This design was run with modified .lib files in place of the original ASAP7 PDK's. Gate delays, capacitances and power were changed (see the excerpt below), so these are not the results of the original ASAP7. The PDK's .lef, .gds and wire RC files are unchanged.

File: src/rtl/sfpga_cfg_pkg.sv
// Shared definitions for the slave SelectMAP x16 receiver: FSM encoding,
// sync/dummy word constants and the per-byte bit unswap.
package sfpga_cfg_pkg;

  typedef enum logic [2:0] {
    ST_IDLE  = 3'd0,
    ST_CLEAR = 3'd1,
    ST_SYNC  = 3'd2,
    ST_LOAD  = 3'd3,
    ST_START = 3'd4,
    ST_DONE  = 3'd5,
    ST_ERR   = 3'd6
  } rx_state_e;

  localparam logic [15:0] SYNC_W0 = 16'h00BB;
  localparam logic [15:0] SYNC_W1 = 16'h0022;
  localparam logic [15:0] SYNC_W2 = 16'h5566;
  localparam logic [15:0] DUMMY_W = 16'hFFFF;

  // The master reverses the bits of each byte on the bus; undo that when en=1.
  function automatic logic [15:0] unswap(input logic [15:0] w, input logic en);
    logic [15:0] r;
    r = w;
    if (en) begin
      for (int b = 0; b < 2; b++) begin
        for (int i = 0; i < 8; i++) begin
          r[8*b+i] = w[8*b+7-i];
        end
      end
    end
    return r;
  endfunction

endpackage

File: src/rtl/sfpga_sync_detect.sv
// Three-word sync sequence matcher; emits a registered one-cycle sync_hit
// the cycle after the final sync word is seen.
module sfpga_sync_detect
  import sfpga_cfg_pkg::*;
(
  input  logic        clk,
  input  logic        rst_n,
  input  logic [15:0] word,
  input  logic        wr,
  input  logic        clr,
  output logic        sync_hit
);

  logic [1:0] step;
  logic [1:0] step_next;
  logic       hit_next;

  always_comb begin
    // NOTE: every comb output gets a default first so no latch is inferred.
    step_next = step;
    hit_next  = 1'b0;
    if (clr) begin
      step_next = 2'd0;
    end else if (wr) begin
      if (word == DUMMY_W) begin
        step_next = step;
      end else if (step == 2'd2 && word == SYNC_W2) begin
        step_next = 2'd0;
        hit_next  = 1'b1;
      end else if (step == 2'd1 && word == SYNC_W1) begin
        step_next = 2'd2;
      end else if (word == SYNC_W0) begin
        // A stray first sync word restarts the match rather than killing it.
        step_next = 2'd1;
      end else begin
        step_next = 2'd0;
      end
    end
  end

  always_ff @(posedge clk) begin
    if (!rst_n) begin
      step     <= 2'd0;
      sync_hit <= 1'b0;
    end else begin
      step     <= step_next;
      sync_hit <= hit_next;
    end
  end

endmodule

File: src/rtl/sfpga_selectmap_rx.sv
// Slave-side SelectMAP x16 receiver: INIT_B handshake, sync detection,
// payload unswap/count/forward and DONE emulation.
module sfpga_selectmap_rx
  import sfpga_cfg_pkg::*;
#(
  parameter int INIT_LOW_CYC = 16,
  parameter int DONE_DLY     = 8,
  parameter int LEN_W        = 32,
  parameter bit BIT_SWAP     = 1'b1
) (
  input  logic             clk,
  input  logic             rst_n,
  input  logic [LEN_W-1:0] cfg_len_words_i,
  input  logic             prog_b_i,
  input  logic             csi_b_i,
  input  logic             rdwr_b_i,
  input  logic [15:0]      cfg_d_i,
  output logic             init_b_o,
  output logic             done_o,
  output logic [15:0]      rx_data_o,
  output logic             rx_vld_o,
  output logic [LEN_W-1:0] rx_cnt_o,
  output logic             sync_ok_o,
  output logic             err_o
);

  localparam int TMR_MAX = (INIT_LOW_CYC > DONE_DLY) ? INIT_LOW_CYC : DONE_DLY;
  localparam int TMR_W   = $clog2(TMR_MAX + 1);
  localparam logic [TMR_W-1:0] INIT_END = TMR_W'(INIT_LOW_CYC - 1);
  localparam logic [TMR_W-1:0] DLY_END  = TMR_W'(DONE_DLY - 1);

  rx_state_e        state;
  rx_state_e        state_next;
  logic             prog_b_q;
  logic             csi_b_q;
  logic             rdwr_b_q;
  logic [15:0]      d_q;
  logic [TMR_W-1:0] tmr;
  logic [LEN_W-1:0] cnt_inc;
  logic [15:0]      word;
  logic             wr;
  logic             rd;
  logic             sync_hit;

  // Master launches on negedge; everything downstream uses these copies.
  always_ff @(posedge clk) begin
    if (!rst_n) begin
      prog_b_q <= 1'b1;
      csi_b_q  <= 1'b1;
      rdwr_b_q <= 1'b1;
      d_q      <= 16'h0000;
    end else begin
      prog_b_q <= prog_b_i;
      csi_b_q  <= csi_b_i;
      rdwr_b_q <= rdwr_b_i;
      d_q      <= cfg_d_i;
    end
  end

  assign wr      = !csi_b_q && !rdwr_b_q;
  assign rd      = !csi_b_q && rdwr_b_q;
  assign word    = unswap(d_q, BIT_SWAP);
  assign cnt_inc = (&rx_cnt_o) ? rx_cnt_o : rx_cnt_o + LEN_W'(1);

  sfpga_sync_detect u_sync (
    .clk      (clk),
    .rst_n    (rst_n),
    .word     (word),
    .wr       (wr && state == ST_SYNC),
    .clr      (state != ST_SYNC || !prog_b_q),
    .sync_hit (sync_hit)
  );

  always_ff @(posedge clk) begin
    if (!rst_n) state <= ST_IDLE;
    else        state <= state_next;
  end

  always_comb begin
    state_next = state;
    if (!prog_b_q) begin
      state_next = ST_CLEAR;
    end else begin
      unique case (state)
        ST_IDLE:  state_next = ST_IDLE;
        ST_CLEAR: if (tmr == INIT_END) state_next = ST_SYNC;
        ST_SYNC: begin
          if (rd)            state_next = ST_ERR;
          else if (sync_hit) state_next = (cfg_len_words_i == '0) ? ST_START : ST_LOAD;
        end
        ST_LOAD: begin
          if (rd)                                   state_next = ST_ERR;
          else if (wr && cnt_inc >= cfg_len_words_i) state_next = ST_START;
        end
        ST_START: begin
          if (rd)                  state_next = ST_ERR;
          else if (tmr == DLY_END) state_next = ST_DONE;
        end
        ST_DONE:  state_next = ST_DONE;
        ST_ERR:   state_next = ST_ERR;
        default:  state_next = ST_IDLE;
      endcase
    end
  end

  always_comb begin
    init_b_o = !(state == ST_CLEAR || state == ST_ERR);
    done_o   = (state == ST_DONE);
    err_o    = (state == ST_ERR);
  end

  // One timer serves both the INIT_B low window and the startup delay.
  always_ff @(posedge clk) begin
    if (!rst_n) begin
      tmr <= '0;
    end else if (!prog_b_q || state_next != state) begin
      tmr <= '0;
    end else if (state == ST_CLEAR || state == ST_START) begin
      tmr <= tmr + TMR_W'(1);
    end
  end

  always_ff @(posedge clk) begin
    if (!rst_n) begin
      rx_data_o <= 16'h0000;
      rx_vld_o  <= 1'b0;
      rx_cnt_o  <= '0;
      sync_ok_o <= 1'b0;
    end else begin
      rx_vld_o <= 1'b0;
      if (!prog_b_q) begin
        rx_cnt_o  <= '0;
        sync_ok_o <= 1'b0;
      end else begin
        if (state == ST_SYNC && (state_next == ST_LOAD || state_next == ST_START)) begin
          sync_ok_o <= 1'b1;
        end
        if (state == ST_LOAD && wr) begin
          rx_vld_o  <= 1'b1;
          rx_data_o <= word;
          rx_cnt_o  <= cnt_inc;
        end
      end
    end
  end

endmodule

File: config.mk
export PLATFORM = asap7
export DESIGN_NAME = sfpga_selectmap_rx
export DESIGN_NICKNAME = d
export VERILOG_FILES = /design/src/rtl/sfpga_cfg_pkg.sv /design/src/rtl/sfpga_sync_detect.sv /design/src/rtl/sfpga_selectmap_rx.sv
export SDC_FILE = /design/constraint.sdc
export NUM_CORES = 1
export LEC_CHECK = 0
export ABC_AREA = 1
export BUFFER_PORTS_ARGS = -buffer_cell BUFx2_ASAP7_75t_R
export CORE_ASPECT_RATIO = 0.7
export CORE_MARGIN = 2
export CORE_UTILIZATION = 59
export CORNER = WC
export CTS_CLUSTER_DIAMETER = 40
export DETAILED_ROUTE_END_ITERATION = 7
export PLACE_DENSITY = 0.93
export SETUP_SLACK_MARGIN = 40.0
export SYNTH_ARGS = -nofsm -noshare
export SYNTH_HDL_FRONTEND = slang
export SYNTH_SLANG_ARGS = --single-unit
export WC_NLDM_LIB_FILES = /design/modified/asap7sc7p5t_AO_RVT_SS_nldm_211120.lib /design/modified/asap7sc7p5t_INVBUF_RVT_SS_nldm_220122.lib /design/modified/asap7sc7p5t_OA_RVT_SS_nldm_211120.lib /design/modified/asap7sc7p5t_SIMPLE_RVT_SS_nldm_211120.lib /design/modified/asap7sc7p5t_SEQ_RVT_SS_nldm_220123.lib
File: constraint.sdc
# times in ps, capacitances in fF
create_clock -name clk -period 1030 [get_ports clk]
set_clock_uncertainty 5 [all_clocks]
set_input_delay 206 -clock clk [delete_from_list [all_inputs] [get_ports clk]]
set_output_delay 206 -clock clk [all_outputs]
set_load 2 [all_outputs]
File: asap7_excerpts/config.mk
# From asap7/config.mk (excerpt)
# A value set with ?= is a default, which the design's own settings replace.
export DONT_USE_CELLS          = *x1p*_ASAP7* *xp*_ASAP7*
export DONT_USE_CELLS          += SDF* ICG*
export IO_PLACER_H             ?= M4
export IO_PLACER_V             ?= M5
export MIN_ROUTING_LAYER       ?= M2
export MIN_CLK_ROUTING_LAYER   ?= M4
export MAX_ROUTING_LAYER       ?= M7
File: asap7_excerpts/tech.lef
# From asap7/lef/asap7_tech_1x_201209.lef (excerpt)
LAYER M2
  TYPE ROUTING ;
  DIRECTION HORIZONTAL ;
  WIDTH 0.018 ;
  PITCH 0.045 0.036 ;
END M2
LAYER M3
  TYPE ROUTING ;
  DIRECTION VERTICAL ;
  PITCH 0.036 ;
  WIDTH 0.018 ;
END M3
LAYER M4
  TYPE ROUTING ;
  DIRECTION HORIZONTAL ;
  PITCH 0.048 ;
  WIDTH 0.024 ;
END M4
LAYER M5
  TYPE ROUTING ;
  DIRECTION VERTICAL ;
  PITCH 0.048 ;
  WIDTH 0.024 ;
END M5
LAYER M6
  TYPE ROUTING ;
  DIRECTION HORIZONTAL ;
  PITCH 0.064 ;
  WIDTH 0.032 ;
END M6
LAYER M7
  TYPE ROUTING ;
  DIRECTION VERTICAL ;
  PITCH 0.064 ;
  WIDTH 0.032 ;
  TYPE ROUTING ;
  DIRECTION VERTICAL ;
END M7
# From asap7/lef/asap7sc7p5t_28_R_1x_220121a.lef (excerpt)
SITE asap7sc7p5t
  CLASS CORE ;
  SIZE 0.054 BY 0.270 ;
END asap7sc7p5t
File: asap7_excerpts/setRC.tcl
# From asap7/setRC.tcl (excerpt)
# Resistance in kohm and capacitance in fF, per um of wire. Final timing uses extracted values instead.
set_layer_rc -layer M2 -resistance 4.62311E-02 -capacitance 1.84542E-01
set_layer_rc -layer M3 -resistance 3.63251E-02 -capacitance 1.53955E-01
set_layer_rc -layer M4 -resistance 2.03083E-02 -capacitance 1.89434E-01
set_layer_rc -layer M5 -resistance 1.93005E-02 -capacitance 1.71593E-01
set_layer_rc -layer M6 -resistance 1.18619E-02 -capacitance 1.76146E-01
set_layer_rc -layer M7 -resistance 1.25311E-02 -capacitance 1.47030E-01
set_wire_rc -signal -resistance 3.23151E-02 -capacitance 1.73323E-01
set_wire_rc -clock -resistance 5.13971E-02 -capacitance 1.44549E-01
File: asap7_excerpts/modified/cells.lib
/* Modified .lib (not the original ASAP7 values) */
/* An excerpt, not the whole library; the values are the modified ones that the flow read. It holds,
   for a selection of cell families, the type with the most instances after synthesis of run 1. It
   also covers part of the worst setup path after synthesis of run 1. Some of that path's arcs have
   their delay table, with only the index points near the path's slews and loads. Of an arc's
   conditions, only those that set its delay on the path are kept. Further tables are examples, with
   their first few index points only. Units and nominal conditions, the same in each file, are given
   once. Other cells, attributes and tables are omitted. */
/* /design/modified/asap7sc7p5t_AO_RVT_SS_nldm_211120.lib (modified) */
library (asap7sc7p5t_AO_RVT_SS_nldm_211120) {
  delay_model : table_lookup;
  capacitive_load_unit (1,ff);
  leakage_power_unit : "1pW";
  time_unit : "1ps";
  voltage_unit : "1V";
  nom_voltage : 0.63;
  lu_table_template (delay_template_7x7_x1) {
    variable_1 : input_net_transition;
    variable_2 : total_output_net_capacitance;
  }
  power_lut_template (power_template_7x7_x1) {
    variable_1 : input_transition_time;
    variable_2 : total_output_net_capacitance;
  }
  cell (AOI211x1_ASAP7_75t_R) {
    area : 0.17496;
    pin (Y) {
      direction : output;
      function : "(!A1 * !B * !C) + (!A2 * !B * !C)";
      timing () {
        related_pin : "B";
        timing_sense : negative_unate;
        timing_type : combinational;
        when : "(!A1 * A2 * !C)";
        cell_rise (delay_template_7x7_x1) {
          index_1 ("20, 40, 80");
          index_2 ("0.72, 1.44, 2.88");
          values ( \
            "19.3699, 25.318, 37.0325", \
            "22.7562, 29.152, 40.9248", \
            "27.1531, 34.9198, 48.3583" \
          );
        }
      }
    }
    pin (A1) {
      direction : input;
      capacitance : 0.715087;
    }
    pin (A2) {
      direction : input;
      capacitance : 0.79229;
    }
    pin (B) {
      direction : input;
      capacitance : 0.770909;
    }
    pin (C) {
      direction : input;
      capacitance : 0.850144;
    }
  }
  cell (AOI21x1_ASAP7_75t_R) {
    area : 0.11664;
    leakage_power () {
      value : 1392.75;
    }
    pin (Y) {
      direction : output;
      function : "(!A1 * !B) + (!A2 * !B)";
      internal_power () {
        related_pin : "B";
        when : "(!A1 * !A2)";
        rise_power (power_template_7x7_x1) {
          index_1 ("5, 10, 20");
          index_2 ("0.36, 0.72, 1.44");
          values ( \
            "0.208678, 0.211233, 0.213719", \
            "0.205082, 0.206437, 0.209954", \
            "0.200931, 0.202265, 0.203819" \
          );
        }
      }
    }
    pin (A1) {
      direction : input;
      capacitance : 0.967683;
    }
    pin (A2) {
      direction : input;
      capacitance : 0.832231;
    }
    pin (B) {
      direction : input;
      capacitance : 1.00237;
    }
  }
}
/* /design/modified/asap7sc7p5t_INVBUF_RVT_SS_nldm_220122.lib (modified) */
library (asap7sc7p5t_INVBUF_RVT_SS_nldm_211120) {
  lu_table_template (delay_template_7x7_x1) {
    variable_1 : input_net_transition;
    variable_2 : total_output_net_capacitance;
  }
  power_lut_template (power_template_7x7_x1) {
    variable_1 : input_transition_time;
    variable_2 : total_output_net_capacitance;
  }
  cell (BUFx12f_ASAP7_75t_R) {
    area : 0.26244;
    pin (Y) {
      direction : output;
      function : "A";
      timing () {
        related_pin : "A";
        timing_sense : positive_unate;
        timing_type : combinational;
        cell_fall (delay_template_7x7_x1) {
          index_1 ("80, 160");
          index_2 ("5.76, 11.52, 23.04");
          values ( \
            "57.7929, 62.5202, 70.2364", \
            "74.4467, 79.6638, 87.8601" \
          );
        }
      }
    }
    pin (A) {
      direction : input;
      capacitance : 2.04524;
    }
  }
  cell (BUFx2_ASAP7_75t_R) {
    area : 0.0729;
    leakage_power () {
      value : 1942.48;
    }
    pin (Y) {
      direction : output;
      function : "A";
    }
    pin (A) {
      direction : input;
      capacitance : 0.47611;
    }
  }
  cell (INVx1_ASAP7_75t_R) {
    area : 0.04374;
    leakage_power () {
      value : 876.876;
    }
    pin (Y) {
      direction : output;
      function : "!A";
      timing () {
        related_pin : "A";
        timing_sense : negative_unate;
        timing_type : combinational;
        cell_rise (delay_template_7x7_x1) {
          index_1 ("10, 20, 40, 80");
          index_2 ("0.72, 1.44, 2.88");
          values ( \
            "9.01323, 12.6473, 19.7821", \
            "11.7117, 15.4222, 22.573", \
            "15.5291, 20.6562, 28.4175", \
            "20.582, 27.7212, 38.4415" \
          );
        }
      }
      internal_power () {
        related_pin : "A";
        rise_power (power_template_7x7_x1) {
          index_1 ("5, 10");
          index_2 ("0.72, 1.44, 2.88");
          values ( \
            "0.0728676, 0.0739925, 0.0747921", \
            "0.0707846, 0.0723879, 0.0733306" \
          );
        }
      }
    }
    pin (A) {
      direction : input;
      capacitance : 0.706095;
    }
  }
}
/* /design/modified/asap7sc7p5t_OA_RVT_SS_nldm_211120.lib (modified) */
library (asap7sc7p5t_OA_RVT_SS_nldm_211120) {
  lu_table_template (delay_template_7x7_x1) {
    variable_1 : input_net_transition;
    variable_2 : total_output_net_capacitance;
  }
  cell (OA21x2_ASAP7_75t_R) {
    area : 0.10206;
    leakage_power () {
      value : 1722.02;
    }
    pin (Y) {
      direction : output;
      function : "(A1 * B) + (A2 * B)";
    }
    pin (A1) {
      direction : input;
      capacitance : 0.420664;
    }
    pin (A2) {
      direction : input;
      capacitance : 0.445198;
    }
    pin (B) {
      direction : input;
      capacitance : 0.435919;
    }
  }
  cell (OAI21x1_ASAP7_75t_R) {
    area : 0.11664;
    pin (Y) {
      direction : output;
      function : "(!A1 * !A2) + (!B)";
      timing () {
        related_pin : "B";
        timing_sense : negative_unate;
        timing_type : combinational;
        when : "(!A1 * A2)";
        cell_fall (delay_template_7x7_x1) {
          index_1 ("20, 40");
          index_2 ("1.44, 2.88, 5.76");
          values ( \
            "19.6217, 26.0018, 38.6751", \
            "25.5968, 32.918, 45.6785" \
          );
        }
      }
    }
    pin (A1) {
      direction : input;
      capacitance : 0.843157;
    }
    pin (A2) {
      direction : input;
      capacitance : 0.716981;
    }
    pin (B) {
      direction : input;
      capacitance : 0.957399;
    }
  }
}
/* /design/modified/asap7sc7p5t_SIMPLE_RVT_SS_nldm_211120.lib (modified) */
library (asap7sc7p5t_SIMPLE_RVT_SS_nldm_211120) {
  lu_table_template (delay_template_7x7_x1) {
    variable_1 : input_net_transition;
    variable_2 : total_output_net_capacitance;
  }
  cell (AND2x2_ASAP7_75t_R) {
    area : 0.08748;
    leakage_power () {
      value : 2235.88;
    }
    pin (Y) {
      direction : output;
      function : "(A * B)";
      timing () {
        related_pin : "A";
        timing_sense : positive_unate;
        timing_type : combinational;
        cell_rise (delay_template_7x7_x1) {
          index_1 ("5, 10");
          index_2 ("1.44, 2.88");
          values ( \
            "28.8982, 34.6926", \
            "30.3545, 36.146" \
          );
        }
      }
    }
    pin (A) {
      direction : input;
      capacitance : 0.501196;
    }
    pin (B) {
      direction : input;
      capacitance : 0.549235;
    }
  }
  cell (NAND2x1_ASAP7_75t_R) {
    area : 0.08748;
    leakage_power () {
      value : 948.507;
    }
    pin (Y) {
      direction : output;
      function : "(!A) + (!B)";
      timing () {
        related_pin : "A";
        timing_sense : negative_unate;
        timing_type : combinational;
        cell_rise (delay_template_7x7_x1) {
          index_1 ("20, 40, 80");
          index_2 ("0.72, 1.44, 2.88");
          values ( \
            "21.1351, 26.1256, 35.9132", \
            "28.1292, 33.8446, 43.8021", \
            "37.98, 45.7807, 58.5762" \
          );
        }
      }
    }
    pin (A) {
      direction : input;
      capacitance : 0.943397;
    }
    pin (B) {
      direction : input;
      capacitance : 0.942933;
    }
  }
  cell (NOR2x1_ASAP7_75t_R) {
    area : 0.08748;
    leakage_power () {
      value : 1514.83;
    }
    pin (Y) {
      direction : output;
      function : "(!A * !B)";
      timing () {
        related_pin : "B";
        timing_sense : negative_unate;
        timing_type : combinational;
        cell_fall (delay_template_7x7_x1) {
          index_1 ("20, 40, 80");
          index_2 ("0.72, 1.44");
          values ( \
            "16.5415, 20.6307", \
            "22.0395, 27.6078", \
            "29.8465, 37.6861" \
          );
        }
      }
    }
    pin (A) {
      direction : input;
      capacitance : 0.836782;
    }
    pin (B) {
      direction : input;
      capacitance : 0.850532;
    }
  }
  cell (OR4x1_ASAP7_75t_R) {
    area : 0.10206;
    leakage_power () {
      value : 1394.48;
    }
    pin (Y) {
      direction : output;
      function : "(A) + (B) + (C) + (D)";
      timing () {
        related_pin : "A";
        timing_sense : positive_unate;
        timing_type : combinational;
        cell_rise (delay_template_7x7_x1) {
          index_1 ("5, 10, 20");
          index_2 ("0.72, 1.44");
          values ( \
            "19.9132, 24.954", \
            "21.849, 26.8907", \
            "25.5014, 30.5536" \
          );
        }
      }
    }
    pin (A) {
      direction : input;
      capacitance : 0.603847;
    }
    pin (B) {
      direction : input;
      capacitance : 0.555769;
    }
    pin (C) {
      direction : input;
      capacitance : 0.55138;
    }
    pin (D) {
      direction : input;
      capacitance : 0.572191;
    }
  }
  cell (XOR2x2_ASAP7_75t_R) {
    area : 0.16038;
    leakage_power () {
      value : 2369.9;
    }
    pin (Y) {
      direction : output;
      function : "(A * !B) + (!A * B)";
      timing () {
        related_pin : "A";
        timing_sense : positive_unate;
        timing_type : combinational;
        when : "!B";
        cell_rise (delay_template_7x7_x1) {
          index_1 ("5, 10, 20");
          index_2 ("1.44, 2.88");
          values ( \
            "32.7206, 38.7684", \
            "34.1634, 40.1983", \
            "36.6488, 42.6835" \
          );
        }
      }
    }
    pin (A) {
      direction : input;
      capacitance : 0.762529;
    }
    pin (B) {
      direction : input;
      capacitance : 0.81104;
    }
  }
}
/* /design/modified/asap7sc7p5t_SEQ_RVT_SS_nldm_220123.lib (modified) */
library (asap7sc7p5t_SEQ_RVT_SS_nldm_220123) {
  lu_table_template (delay_template_7x7) {
    variable_1 : input_net_transition;
    variable_2 : total_output_net_capacitance;
  }
  power_lut_template (passive_power_template_7x1) {
    variable_1 : input_transition_time;
  }
  cell (DFFHQNx1_ASAP7_75t_R) {
    area : 0.2916;
    leakage_power () {
      value : 3777.89;
    }
    pin (QN) {
      direction : output;
      function : "IQN";
      timing () {
        related_pin : "CLK";
        timing_sense : non_unate;
        timing_type : rising_edge;
        cell_rise (delay_template_7x7) {
          index_1 ("5, 10");
          index_2 ("2.88, 5.76, 11.52");
          values ( \
            "102.404, 126.682, 170.381", \
            "104.483, 128.756, 172.459" \
          );
        }
      }
    }
    pin (CLK) {
      direction : input;
      capacitance : 0.46897;
      internal_power () {
        when : "(!D * !QN)";
        fall_power (passive_power_template_7x1) {
          index_1 ("5, 10, 20");
          values ( \
            "0.306885, 0.305455, 0.302669" \
          );
        }
      }
    }
    pin (D) {
      direction : input;
      capacitance : 0.550962;
    }
    ff (IQN,IQNN) {
      clocked_on : "CLK";
      next_state : "!D";
    }
  }
}
(results with the modified .lib)
### Cells and area after synthesis of run 1, for the excerpt's cell types

Instances and area
* INVx1: number 177, area 7.742 um2
* AOI21x1: number 81, area 9.448 um2
* DFFHQNx1: number 80, area 23.328 um2
* NOR2x1: number 68, area 5.949 um2
* NAND2x1: number 67, area 5.861 um2
* BUFx2: number 65, area 4.738 um2
* OA21x2: number 44, area 4.491 um2
* AND2x2: number 42, area 3.674 um2
* OAI21x1: number 36, area 4.199 um2
* XOR2x2: number 22, area 3.528 um2
* AOI211x1: number 14, area 2.449 um2
* OR4x1: number 9, area 0.919 um2
* BUFx12f: number 2, area 0.525 um2
* types not in the excerpt (21): number 174, area 20.529 um2
* all cells: number 881, area 97.380 um2

### Slew, load and delay along the worst setup path after synthesis of run 1

Ideal clock, no wire load.

* path kind: reg-to-reg
* clock arrival at the launching flip-flop: 0.0 ps

Arc by arc
* DFFHQNx1: pins CLK->QN, edges rise->rise, input slew 0.0 ps, fanout 5, output load 4.29 fF, arc delay 112.2 ps
* NOR2x2: pins A->Y, edges rise->fall, input slew 89.2 ps, fanout 5, output load 4.75 fF, arc delay 50.8 ps
* NAND2x2: pins A->Y, edges fall->rise, input slew 51.9 ps, fanout 2, output load 2.26 fF, arc delay 34.5 ps
* NOR2x2: pins B->Y, edges rise->fall, input slew 37.4 ps, fanout 5, output load 4.50 fF, arc delay 31.7 ps
* NAND2x2: pins A->Y, edges fall->rise, input slew 37.3 ps, fanout 5, output load 5.82 fF, arc delay 42.8 ps
* AOI211x1: pins B->Y, edges rise->fall, input slew 57.0 ps, fanout 6, output load 6.71 fF, arc delay 51.2 ps
* BUFx12f: pins A->Y, edges fall->fall, input slew 121.3 ps, fanout 10, output load 12.26 fF, arc delay 71.9 ps
* NAND2x2: pins B->Y, edges fall->rise, input slew 29.3 ps, fanout 3, output load 2.61 fF, arc delay 25.7 ps
* AOI21x1: pins A2->Y, edges rise->fall, input slew 40.4 ps, fanout 1, output load 0.71 fF, arc delay 15.8 ps
* INVx1: pins A->Y, edges fall->rise, input slew 20.7 ps, fanout 1, output load 0.78 fF, arc delay 12.2 ps
* AOI211x1: pins A2->Y, edges rise->fall, input slew 13.8 ps, fanout 2, output load 2.00 fF, arc delay 29.7 ps
* NAND2x1: pins A->Y, edges fall->rise, input slew 47.3 ps, fanout 2, output load 1.69 fF, arc delay 37.9 ps
* NOR2x1: pins B->Y, edges rise->fall, input slew 43.5 ps, fanout 1, output load 0.91 fF, arc delay 24.2 ps
* NAND2x1: pins A->Y, edges fall->rise, input slew 22.8 ps, fanout 1, output load 0.72 fF, arc delay 22.1 ps
* OAI21x1: pins A2->Y, edges rise->fall, input slew 24.0 ps, fanout 2, output load 1.66 fF, arc delay 20.1 ps
* AOI21x1: pins A2->Y, edges fall->rise, input slew 27.7 ps, fanout 2, output load 1.55 fF, arc delay 22.1 ps
* AOI21x1: pins A2->Y, edges rise->fall, input slew 30.5 ps, fanout 3, output load 2.63 fF, arc delay 22.1 ps
* AOI21x1: pins A2->Y, edges fall->rise, input slew 40.9 ps, fanout 1, output load 0.96 fF, arc delay 21.0 ps
* OAI21x1: pins B->Y, edges rise->fall, input slew 25.3 ps, fanout 5, output load 3.85 fF, arc delay 32.1 ps
* AOI211x1: pins B->Y, edges fall->rise, input slew 44.5 ps, fanout 1, output load 0.55 fF, arc delay 21.7 ps

* data arrival time: 701.9 ps
* data required time: 990.6 ps
* setup slack: 288.7 ps

(results with the modified .lib)
==> results of run 1 <==
[power by group through the flow]
stage               registers (µW)  logic, µW  clock network, µW
floorplan                     52.3       10.3                  0
global placement              52.4       15.4                  0
global route                  50.4       16.5               60.8
CTS                           50.3       15.6               58.4
detailed placement            52.4       15.6                  0
finish                        50.3       15.6               58.4
[worst paths after layout]
check	to	slack, ps	depth (start not counted)
setup / recovery	tmr[1]	159	19
hold / removal	sync_ok_o	80	1
setup reg to reg	tmr[1]	159	19
hold reg to reg	sync_ok_o	80	1
[cell type report]
class	count	area [µm²]
Clock buffer	10	1.36
Clock inverter	6	0.846
Fill cell	771	57.1
Inverter	179	7.86
Multi-Input combinational cell	550	60.3
Sequential cell	80	23.3
Tap cell	78	2.27
Timing Repair Buffer	108	7.92
[logic make-up after synthesis]
logic type / share of synthesized area
XOR/XNOR: 0.0379
buffers and inverters: 0.142
flip-flops: 0.240
AND/OR/NAND/NOR: 0.291
AO/OA/AOI/OAI: 0.290
[sequential cells by signal, summed over array words and instances (netlist names)]
register and count:
rx_cnt_o 32, tmr 5, prog_b_q 1, u_sync.step 2
rx_vld_o 1, csi_b_q 1, rdwr_b_q 1, rx_data_o 16
sync_ok_o 1, d_q 16, state 3, u_sync.sync_hit 1
[worst max-delay path: cells and delay by family (launching register included)]
kind	cells	cell delay, ps
compound gates	8	231
simple gates	10	363
flops	1	141
buf+inv	1	99
[per-layer routing]
metal	global-route usage	wire [µm]	vias to the layer above
M1	-	-	2886
M3	0.153	869	589
M6	0	0	0
M4	0.0398	364	62
M2	0.224	788	3686
M5	0.0165	66	0
M7	0	0	-
[metrics by stage]
stage / total power, µW / setup slack (ps) / hold slack [ps]
after global placement: 67.8 / 209 / 80.8
after CTS: 124 / 166 / 80.7
after detailed placement: 68.0 / 181 / 81.4
after global routing: 128 / 127 / 83.5
after floorplan: 62.6 / 289 / 78.7
final: 124 / 159 / 79.6
[cells in the final DEF (no fill, tap or decap), types with 4 or more instances in the layout]
master and n:
OR3x1 4, NAND2x1 67, AOI211x1 14, INVx1 177, OAI21x1 36, OR4x1 9, OR2x2 4, DFFHQNx1 80
AO21x1 44, BUFx4 9, BUFx2 105, NOR2x2 14, OA21x2 44, NOR2x1 68, NAND3x1 24, NAND2x2 10
AND3x1 15, AND2x2 42, OA211x2 23, AOI22x1 4, AND4x1 12, AOI21x1 81, XOR2x2 22
==> metrics.cfg, run 1 <==
[clock_network]
cts_hold_buf=0
clk_pin_slew_worst_paths_ps=59
cts_buffers=9
clock-sinks=80
cts_tree=done
root_buffer=BUFx4
clk_latency_ps=126
htree_levels=3
cts_setup_buffers=0
clockBufferDepth=2
cts_resized=0

[detailed_routing]
ant_nets=0
drc=0
vias_per_cell=7.14
routed_wl_um=2090
wire_per_inst_um=2.06
num_vias=7223
drt-pass1-iter-count=4
first_iter_violations=148

[placed_design]
post_dp_cell_area_um2=102
io_buffers=105
gp_congestion=0.580
dp_hpwl_um=1720
dp_cells=995

[floorplan]
die_w_um=19.4
fp.dieH_um=14.7
core_um2=161
ioPinCount=106
row_count=39
fp.dieArea_um2=285
start_util=0.605

[global_route]
overflow=0
grt_pass1_wl_um=3290
grt_pass1_vias=6489
grt_usage=0.0886
grt_max_degree=44

[setup_path]
crit_start=rx_cnt_o[0]
path_class=reg2reg
worstSetupStartpointType=flop
reg2reg_from=rx_cnt_o[0]
cp.arrival_ps=966
cp_max_fo=9
critPathRequiredTime_ps=1124
max_stage_delay_ps=141
end_kind=flop
crit_chain=NOR2x2 -> NAND2x2 -> NOR2x2 -> NAND2x2 -> AOI211x1 -> BUFx3 -> NAND2x1 -> NAND3x1 -> NAND2x1 -> AOI21x1 -> NAND2x1 -> NOR2x1 -> NAND2x1 -> OAI21x1 -> AOI21x1 -> AOI21x1 -> AOI21x1 -> OAI21x1 -> AOI211x1
cp_slowest_cell=DFFHQNx1

[pwr]
vdd_ir_drop_max_mv=0.624
p_switching_uw=40.6
p_int_uw=82.4
p_leak_uw=1.29
seq_power_share=0.405
pwr_density_cell_nw_per_um2=1200
swShare=0.327
comb_power_share=0.126
clkPwrFrac=0.470

[synth]
synth_cells=881
synth_top_area_share=0.240
avgSynthCellArea_um2=0.111
synth_area_leader_cell=DFFHQNx1
syn_area_um2=97.4
yosys_warnings=1
synth_top_flop_cell=DFFHQNx1
yosys_register_bits=80
ys_seq_area_frac=0.240
yosys-top-cells-area=DFFHQNx1, AOI21x1, INVx1, NOR2x1, NAND2x1
synthesis.nets=934
async_reset_ff_frac=0
synth.distinct_cells=34
synth_commonest_cells=INVx1, AOI21x1, DFFHQNx1
synth_most_common_cell=INVx1

[timing]
rsz0062_at_grt=no
setup_tns_ps=0
slew-limit-headroom=0.296
hold_viol_final=0
slew_violations=0
fmax_mhz=1150
period_needed_ps=871
finalSetupViolCount=0
fin_crit_sh=0.846
worstMarginPinSlew_ps=225

[layout]
fin_nets=981
fin_area_um2=104
diodes=0
stdcell_count=1011
drive_gt1_frac=0.310
syn_to_final_growth_pct=6.63
utilization=0.645

[job]
maxCapViolCount=0

[min_path]
hold_path_class=reg2reg
hp-start=sync_ok_o

[status]
status=finished, final reports clean

Note: power is estimated with default switching activity, not from simulation.
==> run 2: changes to the inputs <==
--- a/config.mk
+++ b/config.mk
@@ -9,11 +9,11 @@
 export BUFFER_PORTS_ARGS = -buffer_cell BUFx2_ASAP7_75t_R
 export CORE_ASPECT_RATIO = 0.7
 export CORE_MARGIN = 2
-export CORE_UTILIZATION = 59
+export CORE_UTILIZATION = 53
 export CORNER = WC
 export CTS_CLUSTER_DIAMETER = 40
 export DETAILED_ROUTE_END_ITERATION = 7
-export PLACE_DENSITY = 0.93
+export PLACE_DENSITY = 0.89
 export SETUP_SLACK_MARGIN = 40.0
 export SYNTH_ARGS = -nofsm -noshare
 export SYNTH_HDL_FRONTEND = slang
==> constraint.sdc (replaced) <==
# times in ps, capacitances in fF
create_clock -name clk -period 710 [get_ports clk]
set_clock_uncertainty 5 [all_clocks]
set_input_delay 142 -clock clk [delete_from_list [all_inputs] [get_ports clk]]
set_output_delay 142 -clock clk [all_outputs]
set_load 2 [all_outputs]
(results with the modified .lib)
==> run 2 against run 1 <==
The flow now finishes with violations (setup timing). Via count grew 8.9%. Global-route usage decreased by 0.10 points. Flip-flop and latch count did not move. Core utilization decreased by 1.4 points. Design area rose by 8.6%. Critical path type unchanged. Largest power group is now registers.
==> metrics.cfg, run 2 (same netlist as run 1, synthesis figures left out) <==
[status]
status=finished with violations
violations=setup timing

[pwr]
pwr_density_cell_nw_per_um2=1490
vdd_ir_drop_max_mv=1.30
power_uw=168
p_leak_uw=1.57

[clock_network]
cts_hold_buf=0
cts_tree=done
cts_buffers=9
clk_latency_ps=125
root_buffer=BUFx4
clockBufferDepth=2
htree_levels=3
clk_pin_slew_worst_paths_ps=59
clock-sinks=80

[global_route]
grt_pass1_vias=7000
grt_max_degree=43
grt_pass1_wl_um=3560
grt_usage=0.0875
overflow=0

[layout]
top_regs=rx_cnt_o x32, d_q x16, rx_data_o x16
syn_to_final_growth_pct=15.8
largest_reg_flops=32
drive_gt1_frac=0.382
final_common_cell=INVx1
diodes=0
largest_register=rx_cnt_o
fin_nets=1072
utilization=0.631
final_cell_mix=INVx1, BUFx2, BUFx3

[detailed_routing]
routed_wl_um=2350
dr_wl_m4_um=349
wl_m3_um=1050
wire_per_inst_um=2.12
num_vias=7868
drc=0
drt-pass1-iter-count=4
first_iter_violations=168
wl_m2_um=895
vias_per_cell=7.11
ant_nets=0

[placed_design]
dp_hpwl_um=1860
gp_congestion=0.591
io_buffers=105

[timing]
rsz0062_at_grt=yes
hold_viol_final=0
fin_crit_sh=1.07
period_needed_ps=760
setup_slack_ps=-50.2
finalSetupViolCount=7
fmax_mhz=1320
slew-limit-headroom=0.316
slew_violations=0
worstMarginPinSlew_ps=219

[floorplan]
row_count=41
die_w_um=20.2
start_util=0.545
ioPinCount=106
core_um2=179
fp.dieArea_um2=310
fp.dieH_um=15.3

[setup_path]
cp_max_fo=8
critPathRequiredTime_ps=803
cp.arrival_ps=853
worstSetupStartpointType=flop
r2r_slack_ps=-50
end_kind=flop
path_class=reg2reg

[job]
maxCapViolCount=0

[min_path]
hold_path_class=in2reg

==> run 2: cell count changes in the layout (fill, tap and decap cells not counted), sizes merged <==
| cell | delta |
|---|---|
| BUF | +90 |
| INV | +1 |
==> run 2: per-layer routing <==
layer,vias up,part of all wire,GRT usage
M1,3064,-,-
M2,4128,0.38,0.215
M3,607,0.45,0.162
M4,69,0.15,0.0345
M5,0,0.024,0.0133
M6,0,0,0
M7,-,0,0
==> run 2: worst max-delay path, cell delays in order (launching register included) <==
cell and delay (ps):
DFFHQNx1 109, NOR2x1 44, NAND2x1 38, NOR2x2 37, NAND2x2 29, NOR2x2 41, BUFx6f 60, AOI21x1 33
XOR2x2 52, OAI21x1 17, NOR2x1 34, INVx1 18, NOR2x1 23, NAND2x1 27, OAI21x1 25, AOI21x1 26
AOI21x1 23, BUFx3 47, AOI21x1 15, INVx1 12, AOI21x1 14
==> run 2: per-stage QoR <==
step | setup slack [ps] | hold WS (ps) | instances | cell area [µm²] | TNS, ps
global route | -63.4 | 26.6 | 1106 | 113 | -410
CTS | -17.1 | 32.6 | 1097 | 112 | -74.2
floorplan | -30.4 | 78.7 | 881 | 97.5 | -152
detailed placement | -12.6 | 83.1 | 1066 | 108 | -54.3
global placement | 5.89 | 82.2 | 1066 | 108 | 0
finish | -50.2 | 34.1 | 1106 | 113 | -274
==> run 2: repair_timing <==
item	CTS	global route
resized for setup	7	7
setup buffers	15	9
pin swaps	20	19
endpoints found under the setup margin	9	9
endpoints found under the hold margin	0	0
==> run 2: report_power, final <==
group | switching (µW) | total, µW | leakage (µW) | internal, µW
sequential | 1.12 | 72.9 | 0.251 | 71.6
combinational | 13.0 | 23.5 | 1.29 | 9.23
clock | 45.5 | 71.7 | 0.0299 | 26.1
==> run 2: layout make-up <==
class                           instances  area, µm²
Clock buffer                            9      0.919
Clock inverter                          7      0.904
Fill cell                             842       65.9
Inverter                              179       7.89
Multi-Input combinational cell        550       61.0
Sequential cell                        80       23.3
Tap cell                               82       2.39
Timing Repair Buffer                  199       16.3
==> run 2: final timing paths <==
check,from,endpoint,cells past startpoint
worst min-delay path,cfg_d_i[3],d_q[3],2
worst min register to register,sync_ok_o,sync_ok_o,1
worst max-delay path,rx_cnt_o[26],sync_ok_o,20
worst max register to register,rx_cnt_o[26],sync_ok_o,20
==> run 3: changes to the inputs <==
--- a/config.mk
+++ b/config.mk
@@ -9,11 +9,11 @@
 export BUFFER_PORTS_ARGS = -buffer_cell BUFx2_ASAP7_75t_R
 export CORE_ASPECT_RATIO = 0.7
 export CORE_MARGIN = 2
-export CORE_UTILIZATION = 53
+export CORE_UTILIZATION = 60
 export CORNER = WC
 export CTS_CLUSTER_DIAMETER = 40
 export DETAILED_ROUTE_END_ITERATION = 7
-export PLACE_DENSITY = 0.89
+export PLACE_DENSITY = 0.94
 export SETUP_SLACK_MARGIN = 40.0
 export SYNTH_ARGS = -nofsm -noshare
 export SYNTH_HDL_FRONTEND = slang
==> constraint.sdc (replaced) <==
# times in ps, capacitances in fF
create_clock -name clk -period 920 [get_ports clk]
set_clock_uncertainty 5 [all_clocks]
set_input_delay 184 -clock clk [delete_from_list [all_inputs] [get_ports clk]]
set_output_delay 184 -clock clk [all_outputs]
set_load 2 [all_outputs]
(results with the modified .lib)
==> run 3 against run 2 <==
The flow now finishes without violations. Worst hold slack better by 41 ps. Via count decreased by 5.7%. Combinational power decreased by 26%. Non-clock buffer count shrank 83. Die area fell by 9.1%. First-iteration DRC count decreased by 43%. Flip-flop and latch count stayed put. Clock-buffer cell count rose by 1. Largest cell class unchanged.
==> metrics.cfg, run 3 (same netlist as run 1, synthesis figures left out) <==
[status]
status=finished, final reports clean

[layout]
final_cell_mix=INVx1, BUFx2, AOI21x1
syn_to_final_growth_pct=7.56
largest_reg_flops=32
seqCellArea_um2=23.3
fin_area_um2=105
fin_nets=989
top_regs=rx_cnt_o x32, d_q x16, rx_data_o x16
nFillCells=758
multiInputGateArea_um2=60.3
drive_gt1_frac=0.316
final_common_cell=INVx1
largest_register=rx_cnt_o
diodes=0

[clock_network]
htree_levels=3
clk_pin_slew_worst_paths_ps=61
clock-sinks=80
root_buffer=BUFx4
cts_tree=done
cts_buffers=9
clk_latency_ps=127
clockBufferDepth=2

[setup_path]
critPathRequiredTime_ps=1015
worstSetupStartpointType=flop
cp_slowest_cell=DFFHQNx1
max_stage_delay_ps=129
path_class=reg2reg
cpMostUsedCell=AOI21x1
cp.arrival_ps=938
r2r_end=tmr[1]
crit_chain=NOR2x1 -> NAND2x2 -> NOR2x2 -> NAND2x2 -> AOI211x1 -> BUFx4f -> AO31x2 -> AOI21x1 -> INVx1 -> AOI21x1 -> NAND2x1 -> NOR2x1 -> NAND2x1 -> OAI21x1 -> AOI21x1 -> AOI21x1 -> AOI21x1 -> OAI21x1 -> AOI211x1
end_kind=flop
crit_buf_inv=2
reg2reg_from=rx_cnt_o[7]
crit_family=compound AO/OA/AOI/OAI gates
cp_max_fo=9
r2r_slack_ps=77
worstRegToRegCells=19
crit_cells=19

[min_path]
hold_path_class=in2reg
hp-start=cfg_d_i[1]
whs_path_depth=2
hold-path-endpoint=d_q[1]

[timing]
worstMarginPinSlew_ps=226
fmax_mhz=1190
rsz0062_at_grt=no
holdWs_ps=75.3
hold_viol_final=0
finalSetupViolCount=0
setup_tns_ps=0
setup_slack_ps=77.0
slew-limit-headroom=0.295
slew_violations=0
fin_crit_sh=0.916
period_needed_ps=843

[pwr]
pwr_density_cell_nw_per_um2=1330
swShare=0.328
clkPwrFrac=0.469
p_leak_uw=1.32
comb_power_share=0.126
vdd_ir_drop_max_mv=0.876
p_int_uw=92.1
p_switching_uw=45.6
seq_power_share=0.405

[floorplan]
die_w_um=19.2
core_um2=156
ioPinCount=106
fp.dieArea_um2=282
fp.dieH_um=14.7
row_count=38
start_util=0.625

[placed_design]
gp_congestion=0.595
dp_hpwl_um=1760
pre_cts_ws_ps=77.5
io_buffers=105
post_dp_cell_area_um2=102

[detailed_routing]
num_vias=7422
first_iter_violations=95
vias_per_cell=7.30
drt-pass1-iter-count=3
routed_wl_um=2170
drc=0
ant_nets=0
wire_per_inst_um=2.14

[global_route]
grt_pass1_wl_um=3350
grt_usage=0.0911
grt_pass1_vias=6572
grt_max_degree=37
overflow=0

[job]
maxCapViolCount=0

[run 3: power groups by stage]
stage	clock [µW]	sequential [µW]	combinational, µW
floorplan	0	58.5	11.4
global placement	0	58.6	17.1
detailed placement	0	58.6	17.3
CTS	65.1	56.3	17.4
global route	67.7	56.4	18.3
finish	65.3	56.3	17.5
[run 3: layout make-up]
| class | count | area share |
|---|---|---|
| sequential | 80 | 0.223 |
| inverter | 179 | 0.0750 |
| clock inverter | 6 | 0.00974 |
| clock buffer | 10 | 0.0129 |
| timing repair buffer | 116 | 0.0831 |
| tap | 76 | 0.0212 |
| multi-input combinational | 550 | 0.575 |
[run 3: per-layer routing]
layer  global-route usage  vias up  routed length (µm)
M1                      -     2901                   -
M2                  0.225     3826                 803
M3                  0.154      631                 902
M4                 0.0498       62                 407
M5                 0.0189        2                  59
M6                      0        0                   0
M7                      0        -                   0
[run 3: how the worst max path moves through the flow]
stage	startpoint	endpoint	slack, ps
global route	rx_cnt_o[12]	tmr[4]	45
CTS	rx_cnt_o[0]	tmr[4]	66
floorplan	rx_cnt_o[0]	tmr[0]	179
detailed placement	rx_cnt_o[0]	tmr[4]	78
finish	rx_cnt_o[7]	tmr[1]	77
global placement	rx_cnt_o[0]	tmr[1]	109
[run 3: timing repair]
| action | CTS | global route |
|---|---|---|
| setup endpoints to repair | 0 | 5 |
| hold buffers | 0 | 0 |
| gates resized for setup | 0 | 1 |
| setup buffers | 0 | 8 |
| endpoints found under the hold margin | 0 | 0 |
[run 3: through the flow]
step | util | total power, µW | std cells
global placement | 0.652 | 75.7 | 993
detailed placement | 0.652 | 76.0 | 993
floorplan | - | 69.9 | 881
finish | 0.673 | 139 | 1017
global route | 0.673 | 142 | 1017
CTS | 0.668 | 139 | 1009
